### config.mk
export PLATFORM = asap7
export DESIGN_NAME = cam_match_seq
export DESIGN_NICKNAME = d
export VERILOG_FILES = /design/src/rtl/cam_pkg.sv /design/src/rtl/cam_match_seq_prienc_lsb.sv /design/src/rtl/cam_match_seq.sv
export SDC_FILE = /design/constraint.sdc
export NUM_CORES = 1
export LEC_CHECK = 0
export BUFFER_PORTS_ARGS = -buffer_cell BUFx2_ASAP7_75t_R
export CAP_MARGIN = 0
export CORE_ASPECT_RATIO = 2
export CORE_UTILIZATION = 63
export CORNER = TC
export CTS_BUF_LIST = BUFx8_ASAP7_75t_R
export CTS_CLUSTER_SIZE = 28
export DETAILED_ROUTE_END_ITERATION = 8
export PLACE_DENSITY = 0.95
export SLEW_MARGIN = 20
export SYNTH_ARGS = -nofsm -noshare
export SYNTH_HDL_FRONTEND = slang
export SYNTH_SLANG_ARGS = --single-unit
export TNS_END_PERCENT = 100
### constraint.sdc
# times in ps, capacitances in fF
create_clock -name clk -period 954 [get_ports clk]
set_input_delay 47.7 -clock clk [delete_from_list [all_inputs] [get_ports clk]]
set_output_delay 47.7 -clock clk [all_outputs]
set_load 1 [all_outputs]
### src/rtl/cam_pkg.sv
// Shared types and helpers for the CAM multi-match sequencer.
// Optional hit counters are enabled by defining CAM_MSEQ_HIT_CNT_EN.
package cam_pkg;

   localparam int MAX_DEPTH = 128;

   typedef enum logic {
      IDLE = 1'b0,
      SCAN = 1'b1
   } seq_state_e;

   // Removes the lowest set bit; callers zero-extend narrower vectors and truncate the result.
   function automatic logic [MAX_DEPTH-1:0] clear_lsb(input logic [MAX_DEPTH-1:0] vec);
      return vec & (vec - MAX_DEPTH'(1));
   endfunction

endpackage

### src/rtl/cam_match_seq_prienc_lsb.sv
// LSB-priority encoder: returns the index of the lowest set input bit (0 when none is set).
module prienc_lsb #(
   parameter  int IN_WIDTH = 32,
   localparam int OUT_W    = (IN_WIDTH > 1) ? $clog2(IN_WIDTH) : 1
) (
   input  logic [IN_WIDTH-1:0] i_vec,
   output logic [OUT_W-1:0]    o_addr,
   output logic                o_valid
);

   localparam int PAD_W = 2 ** OUT_W;

   logic [PAD_W-1:0] w_padded;

   // Inputs above IN_WIDTH-1 are tied to zero so non-power-of-two widths never report phantom entries.
   assign w_padded = PAD_W'(i_vec);
   assign o_valid  = |w_padded;

   always_comb begin
      o_addr = '0;
      for (int i = PAD_W - 1; i >= 0; i--) begin
         if (w_padded[i]) begin
            o_addr = OUT_W'(i);
         end
      end
   end

endmodule

### src/rtl/cam_match_seq.sv
// Multi-match sequencer: emits each set bit of a CAM match vector, lowest entry first.
// Define CAM_MSEQ_HIT_CNT_EN to add the o_hit_idx / o_hit_total counter outputs.
module cam_match_seq
   import cam_pkg::*;
#(
   parameter  int DEPTH  = 32,
   localparam int ADDR_W = $clog2(DEPTH)
) (
   input  logic              clk,
   input  logic              rst_n,
   input  logic              i_match_valid,
   output logic              o_match_ready,
   input  logic [DEPTH-1:0]  i_match_vec,
   input  logic              i_flush,
   output logic              o_hit_valid,
   input  logic              i_hit_ready,
   output logic [ADDR_W-1:0] o_hit_addr,
   output logic              o_hit_last,
   output logic              o_miss,
   output logic              o_busy
`ifdef CAM_MSEQ_HIT_CNT_EN
   ,
   output logic [ADDR_W:0]   o_hit_idx,
   output logic [ADDR_W:0]   o_hit_total
`endif
);

   seq_state_e        r_state;
   seq_state_e        w_stateNext;
   logic [DEPTH-1:0]  r_pending;
   logic [DEPTH-1:0]  w_pendingNext;
   logic [DEPTH-1:0]  w_pendingCleared;
   logic              r_miss;
   logic              w_missNext;
   logic              w_accept;
   logic              w_hitXfer;
   logic              w_pendingNz;
   logic [ADDR_W-1:0] w_encAddr;

   prienc_lsb #(
      .IN_WIDTH (DEPTH)
   ) u_prienc (
      .i_vec   (r_pending),
      .o_addr  (w_encAddr),
      .o_valid (w_pendingNz)
   );

   assign w_pendingCleared = DEPTH'(clear_lsb(MAX_DEPTH'(r_pending)));

   assign o_match_ready = (r_state == IDLE) && !i_flush;
   assign o_hit_valid   = (r_state == SCAN);
   assign o_busy        = (r_state != IDLE);
   assign o_hit_addr    = w_encAddr;
   assign o_hit_last    = w_pendingNz && (w_pendingCleared == '0);
   assign o_miss        = r_miss;

   assign w_accept  = i_match_valid && o_match_ready;
   assign w_hitXfer = o_hit_valid && i_hit_ready;

   always_ff @(posedge clk or negedge rst_n) begin
      if (!rst_n) begin
         r_state   <= IDLE;
         r_pending <= '0;
         r_miss    <= 1'b0;
      end else begin
         r_state   <= w_stateNext;
         r_pending <= w_pendingNext;
         r_miss    <= w_missNext;
      end
   end

   // Flush overrides everything; a handshake in the flush cycle has already been seen by the consumer.
   always_comb begin
      w_stateNext   = r_state;
      w_pendingNext = r_pending;
      w_missNext    = 1'b0;
      case (r_state)
         IDLE: begin
            if (w_accept) begin
               w_pendingNext = i_match_vec;
               if (i_match_vec != '0) begin
                  w_stateNext = SCAN;
               end else begin
                  w_missNext = 1'b1;
               end
            end
         end
         SCAN: begin
            if (w_hitXfer) begin
               w_pendingNext = w_pendingCleared;
               if (o_hit_last) begin
                  w_stateNext = IDLE;
               end
            end
         end
         default: begin
            w_stateNext   = IDLE;
            w_pendingNext = '0;
         end
      endcase
      if (i_flush) begin
         w_stateNext   = IDLE;
         w_pendingNext = '0;
         w_missNext    = 1'b0;
      end
   end

`ifdef CAM_MSEQ_HIT_CNT_EN
   localparam int CNT_W = ADDR_W + 1;

   logic [CNT_W-1:0] r_hitIdx;
   logic [CNT_W-1:0] r_hitTotal;
   logic [CNT_W-1:0] w_popCount;

   always_comb begin
      w_popCount = '0;
      for (int i = 0; i < DEPTH; i++) begin
         w_popCount = w_popCount + CNT_W'(i_match_vec[i]);
      end
   end

   // The total survives flush so the consumer can still see how large the aborted vector was.
   always_ff @(posedge clk or negedge rst_n) begin
      if (!rst_n) begin
         r_hitIdx   <= '0;
         r_hitTotal <= '0;
      end else begin
         if (i_flush || w_accept) begin
            r_hitIdx <= '0;
         end else if (w_hitXfer) begin
            r_hitIdx <= r_hitIdx + CNT_W'(1);
         end
         if (w_accept) begin
            r_hitTotal <= w_popCount;
         end
      end
   end

   assign o_hit_idx   = r_hitIdx;
   assign o_hit_total = r_hitTotal;
`endif

endmodule

==> impl_metrics.tcl, run 1 <==
set metrics [dict create \
    status "completed" \
    grt_max_degree 35 \
    min_from "i_flush" \
    ctsHoldBuffers 0 \
    fin_crit_sh_pct 52.7 \
    cts_num_sinks 34 \
    layout-drive-gt1-share_pct 30.7 \
    netlist.top_cell.by_area "DFFASRHQNx1" \
    h-tree-depth 2 \
    final_area_um2 44.6 \
    dp_cells 437 \
    crit_path_start_kind "flip-flop" \
    grt_util_m4_pct 3.02 \
    cts_max_path_buffers 2 \
    yosysUniqueCellTypes 31 \
    dieArea_um2 96.5 \
    synth_cells 296 \
    seq_area_frac_synth_pct 34.3 \
    reg2regPathDepth 8 \
    netlist.area_leader.share_pct 34.3 \
    drc_errors 0 \
    cp-end-kind "output pin" \
    ant_nets 0 \
    wl_per_cell_um 2.06 \
    stdcell_count 445 \
    n_fill_cell 295 \
    vias 3316 \
    gr-usage-m3_pct 27.4 \
    floorplan.initialDensity_pct 64.5 \
    peakVddDrop_mv 2.25 \
    first_iter_violations 87 \
    ys_top_cells_by_area "DFFASRHQNx1 (34%), AO21x1 (8.1%), AO32x1 (6.8%)" \
    place.gp.congestion 0.548 \
    postSynth.asyncResetShare_pct 100 \
    grt_remaining_overflow 0 \
    slew_violations 0 \
    io_pins 47 \
    n_antenna_cell 0 \
    criticalPathCategory "flip-flop to output pin" \
    grt_usage_pct 11.9 \
    placed_area_um2 43.2 \
    hold_depth 2 \
    fmax_mhz 1990 \
    syn_area_um2 37.6 \
    cts_tree "done" \
    fin_hold_ws_ps 17.4 \
    regArea_um2 12.9 \
    power_w 0.000133 \
    r2r_end "o_busy$_DFF_PN0_" \
    hold_viol 0 \
    relSlewSlack_pct 37.0 \
    top_usage_layer "M3" \
    yosysMostFrequentCell "AO21x1" \
    dieWidth_um 7.46 \
    worstMarginPinSlew_ps 202 \
    synth_ff_type "DFFASRHQNx1" \
    r2r_start "r_pending[2]$_DFFE_PN0P_" \
    area_growth_pct 18.6 \
    reg2reg_slack_ps 541 \
    hp-class "input port to flip-flop" \
    rsz0062_at_grt "no" \
    synth_commonest_cells "AO21x1 (35), DFFASRHQNx1 (34), INVx1 (32), AO32x1 (22), OAI21x1 (22)" \
    dpl.hpwl_um 681 \
    min_period_ps 503 \
    cts-root-buf "BUFx8" \
    cts_inserted_buffers 5 \
    post_cts_resized 0 \
    port_buffers 46 \
    cellPowerDensity_mw_per_mm2 2970 \
    worstPathMaxFanout 9 \
    nNetsFinal 401 \
    maxCapViolCount 0 \
    viasPerCell 7.45 \
    ys_ff_latch 34 \
    clk_pin_slew_ps 14 \
    fin_skew_ps 2.05 \
    multiInputGateArea_um2 21.8 \
    die_y_um 12.9 \
    setup_viol 0 \
    num_rows 40 \
    arrival_ps 455 \
    use_m2_pct 22.5 \
    grt_pass1_vias 3097 \
    cp.required_ps 906 \
    wl_um 917 \
    clock_latency_ps 48 \
    synth_warnings 1 \
    final.setup.tns_ps 0 \
    leakage_nw 30.0 \
    cts_setup_buffers 0 \
    grt_pass1_wl_mm 1.49 \
    min_to "o_busy$_DFF_PN0_" \
    syn_avg_cell_area_um2 0.127 \
    core_um2 58.3 \
    dr.pass1.iters 4 \
]
cell usage in the layout, fill, tap and decap left out, types with 17 or more instances in the layout:
master,count
AO21x1,35
INVx1,32
TIEHIx1,34
AND3x1,19
BUFx2,46
OAI21x1,22
DFFASRHQNx1,34
NAND2x1,18
AO32x1,22
OA21x2,17
worst max-delay path, cell delays in order, from the launching register on:
cell	delay (ps)
DFFASRHQNx1	83
AND4x2	56
AND4x1	64
AND2x4	38
AND4x2	47
AO21x1	28
AND4x1	31
AND4x2	36
BUFx2	21
cell families after synthesis:
family,share of synthesized area (%)
AOI/OAI and AO/OA,36.0
and+or+nand+nor,21.1
buffers and inverters,7.79
DFF,34.3
adders and majority gates,0.736
other,0.116
final cells by class:
| class | instances | share of cell area (%) |
|---|---|---|
| Clock buffer | 8 | 3.14 |
| Tap cell | 80 | 5.23 |
| Inverter | 32 | 3.14 |
| Timing Repair Buffer | 46 | 7.51 |
| Multi-Input combinational cell | 211 | 48.8 |
| Tie cell | 34 | 3.33 |
| Sequential cell | 34 | 28.9 |
routing by layer:
layer  wire (µm)  part of all wire (%)
M7             0                     0
M3           516                    56
M4           105                    11
M5            43                   4.7
M2           251                    27
M6             0                     0
worst max path at each step:
stage / startpoint / endpoint / slack (ps)
after CTS: r_pending[2]$_DFFE_PN0P_ / o_hit_last / 455
after global routing: r_pending[2]$_DFFE_PN0P_ / o_hit_last / 443
final: r_pending[2]$_DFFE_PN0P_ / o_hit_last / 451
after floorplan: r_pending[3]$_DFFE_PN0P_ / o_hit_last / 566
after global placement: r_pending[2]$_DFFE_PN0P_ / o_hit_last / 519
after detailed placement: r_pending[2]$_DFFE_PN0P_ / o_hit_last / 510
flip-flops by register name, summed over array words and instances, names as in the netlist:
signal	cells
o_miss	1
o_busy	1
r_pending	32
per-stage QoR:
stage / util (%) / worst slack (ps)
4_1_cts: 76.5 / 455
3_3_place_gp: 74.1 / 519
2_1_floorplan: - / 566
6_report: 76.5 / 451
3_5_place_dp: 74.1 / 510
5_1_grt: 76.5 / 443
power breakdown:
| group | switching [W] | total, W | internal [W] |
|---|---|---|---|
| Combinational | 0.0000252 | 0.0000513 | 0.0000261 |
| Clock | 0.0000151 | 0.0000434 | 0.0000283 |
| Sequential | 0.00000616 | 0.0000378 | 0.0000317 |
| Total | 0.0000465 | 0.000133 | 0.0000860 |
No activity file was read; power rests on OpenSTA's default activity.
==> inputs of run 2 (changes only) <==
--- a/config.mk
+++ b/config.mk
@@ -8,12 +8,12 @@
 export BUFFER_PORTS_ARGS = -buffer_cell BUFx2_ASAP7_75t_R
 export CAP_MARGIN = 0
 export CORE_ASPECT_RATIO = 2
-export CORE_UTILIZATION = 63
+export CORE_UTILIZATION = 59
 export CORNER = TC
 export CTS_BUF_LIST = BUFx8_ASAP7_75t_R
 export CTS_CLUSTER_SIZE = 28
 export DETAILED_ROUTE_END_ITERATION = 8
-export PLACE_DENSITY = 0.95
+export PLACE_DENSITY = 0.94
 export SLEW_MARGIN = 20
 export SYNTH_ARGS = -nofsm -noshare
 export SYNTH_HDL_FRONTEND = slang
==> constraint.sdc (replaced) <==
# times in ps, capacitances in fF
create_clock -name clk -period 490 [get_ports clk]
set_input_delay 24.5 -clock clk [delete_from_list [all_inputs] [get_ports clk]]
set_output_delay 24.5 -clock clk [all_outputs]
set_load 1 [all_outputs]
==> run 2 against run 1 <==
The flow now finishes with violations (negative hold slack). Sequential cell count did not move. Clock skew rose by 0.30 ps. Total power increased by 80%. Wire length rose by 1.9%. Non-clock buffer count up 9. Design area increased by 0.69%. Critical endpoint unchanged. First-iteration DRC count rose by 90%. Worst setup slack worse by 440 ps. Sequential share of layout area decreased by 0.20 points. Largest cell class unchanged. Worst hold slack got worse by 18 ps. Critical path type unchanged.
==> impl_metrics.tcl, run 2 (synthesized netlist as in run 1, its figures left out) <==
set metrics [dict create \
    status "finished, violations left" \
    violations "negative hold slack" \
    rsz0062_at_grt "no" \
    grt_pass1_vias 3051 \
    fmax_mhz 2110 \
    clk_pin_slew_ps 15 \
    io_pins 47 \
    final_cell_mix "BUFx2 (53), AO21x1 (35), INVx1 (34), DFFASRHQNx1 (34), TIEHIx1 (34)" \
    peakVddDrop_mv 4.29 \
    ant_nets 0 \
    worstMarginPinSlew_ps 161 \
    cts-root-buf "BUFx8" \
    arrival_ps 450 \
    final_common_cell "BUFx2" \
    dieArea_um2 102 \
    clock_latency_ps 48 \
    leakage_nw 30.1 \
    cellPowerDensity_mw_per_mm2 5310 \
    cp.required_ps 466 \
    hold_viol 1 \
    cts_num_sinks 34 \
    dpl.hpwl_um 713 \
    placed_area_um2 43.5 \
    relSlewSlack_pct 49.6 \
    grt_max_degree 35 \
    core_um2 62.2 \
    fin_hold_ws_ps -0.551 \
    vias 3319 \
    criticalPathCategory "flip-flop to output pin" \
    floorplan.initialDensity_pct 60.5 \
    cp-end-kind "output pin" \
    top_register "r_pending" \
    cts_inserted_buffers 5 \
    n_fill_cell 328 \
    fin_skew_ps 2.36 \
    nNetsFinal 410 \
    dieWidth_um 7.65 \
    largest_reg_flops 32 \
    setup_viol 0 \
    final.setup.tns_ps 0 \
    crit_path_start_kind "flip-flop" \
    viasPerCell 7.29 \
    fin_crit_sh_pct 96.8 \
    power_w 0.000239 \
    min_period_ps 474 \
    grt_remaining_overflow 0 \
    maxCapViolCount 0 \
    place.gp.congestion 0.536 \
    grt_pass1_wl_mm 1.49 \
    slew_violations 0 \
    area_growth_pct 19.4 \
    hp-class "input port to async pin" \
    n_antenna_cell 0 \
    first_iter_violations 165 \
    worstSetupStartpoint "r_pending[2]$_DFFE_PN0P_" \
    grt_usage_pct 11.4 \
    h-tree-depth 2 \
    die_y_um 13.3 \
    r2r_start "r_pending[2]$_DFFE_PN0P_" \
    port_buffers 46 \
    num_rows 41 \
    wl_per_cell_um 2.05 \
    cts_tree "done" \
    wl_um 934 \
    cts_max_path_buffers 2 \
    final_area_um2 44.9 \
    layout-drive-gt1-share_pct 31.6 \
    worstPathMaxFanout 9 \
    dr.pass1.iters 4 \
    drc_errors 0 \
]
run 2: cell types whose count changed in the layout (fill, tap and decap cells not counted):
cell,change
INVx1,+2
BUFx2,+7
BUFx8,-3
BUFx3,+2
run 2: power breakdown:
| part | internal [W] | switching, W |
|---|---|---|
| registers | 0.0000616 | 0.0000115 |
| logic | 0.0000514 | 0.0000498 |
| clock network | 0.0000354 | 0.0000287 |
run 2: layout make-up:
type / count / area (µm²) / area share, %
timing repair buffer: 55 / 4.04 / 8.99
inverter: 32 / 1.40 / 3.11
clock buffer: 5 / 0.875 / 1.95
tap: 82 / 2.39 / 5.32
multi-input combinational: 211 / 21.8 / 48.4
tie: 34 / 1.49 / 3.31
clock inverter: 2 / 0.0875 / 0.195
sequential: 34 / 12.9 / 28.7
run 2: per-layer routing:
| metal | vias to the layer above | routed length, µm | global-route usage (%) |
|---|---|---|---|
| M2 | 1768 | 256 | 21.8 |
| M7 | - | 0 | 0 |
| M3 | 298 | 532 | 26.9 |
| M1 | 1222 | - | - |
| M6 | 0 | 0 | 0 |
| M4 | 31 | 115 | 2.89 |
| M5 | 0 | 29 | 3.23 |
run 2: critical path, cell delays in order, from the launching register on:
cell         delay [ps]
DFFASRHQNx1          83
AND4x2               56
AND4x1               62
AND2x4               37
AND4x2               47
AO22x1               26
AND4x1               31
AND4x2               36
BUFx2                21
run 2: path summary, 6_finish.rpt:
check	endpoint	slack, ps	depth (start not counted)
setup reg to reg	o_busy$_DFF_PN0_	85	8
max in group asynchronous	r_pending[17]$_DFFE_PN0P_	451	1
hold / removal	r_pending[6]$_DFFE_PN0P_	-0.6	1
setup / recovery	o_hit_last	16	8
hold reg to reg	r_pending[5]$_DFFE_PN0P_	69	1
min in group clk	r_pending[17]$_DFFE_PN0P_	0.9	2
run 2: timing repair:
item                                   in CTS  in global routing
hold buffers                                3                  4
setup endpoints to repair                   0                  0
endpoints found under the hold margin       3                  4
setup buffers                               0                  0
gates resized for setup                     0                  0
run 2: through the flow:
step	util, %	std cells	worst slack, ps
floorplan	-	329	124
global placement	69.9	441	77.1
detailed placement	69.9	441	71.9
CTS	71.8	451	19.2
global route	72.3	455	6.86
finish	72.3	455	15.7
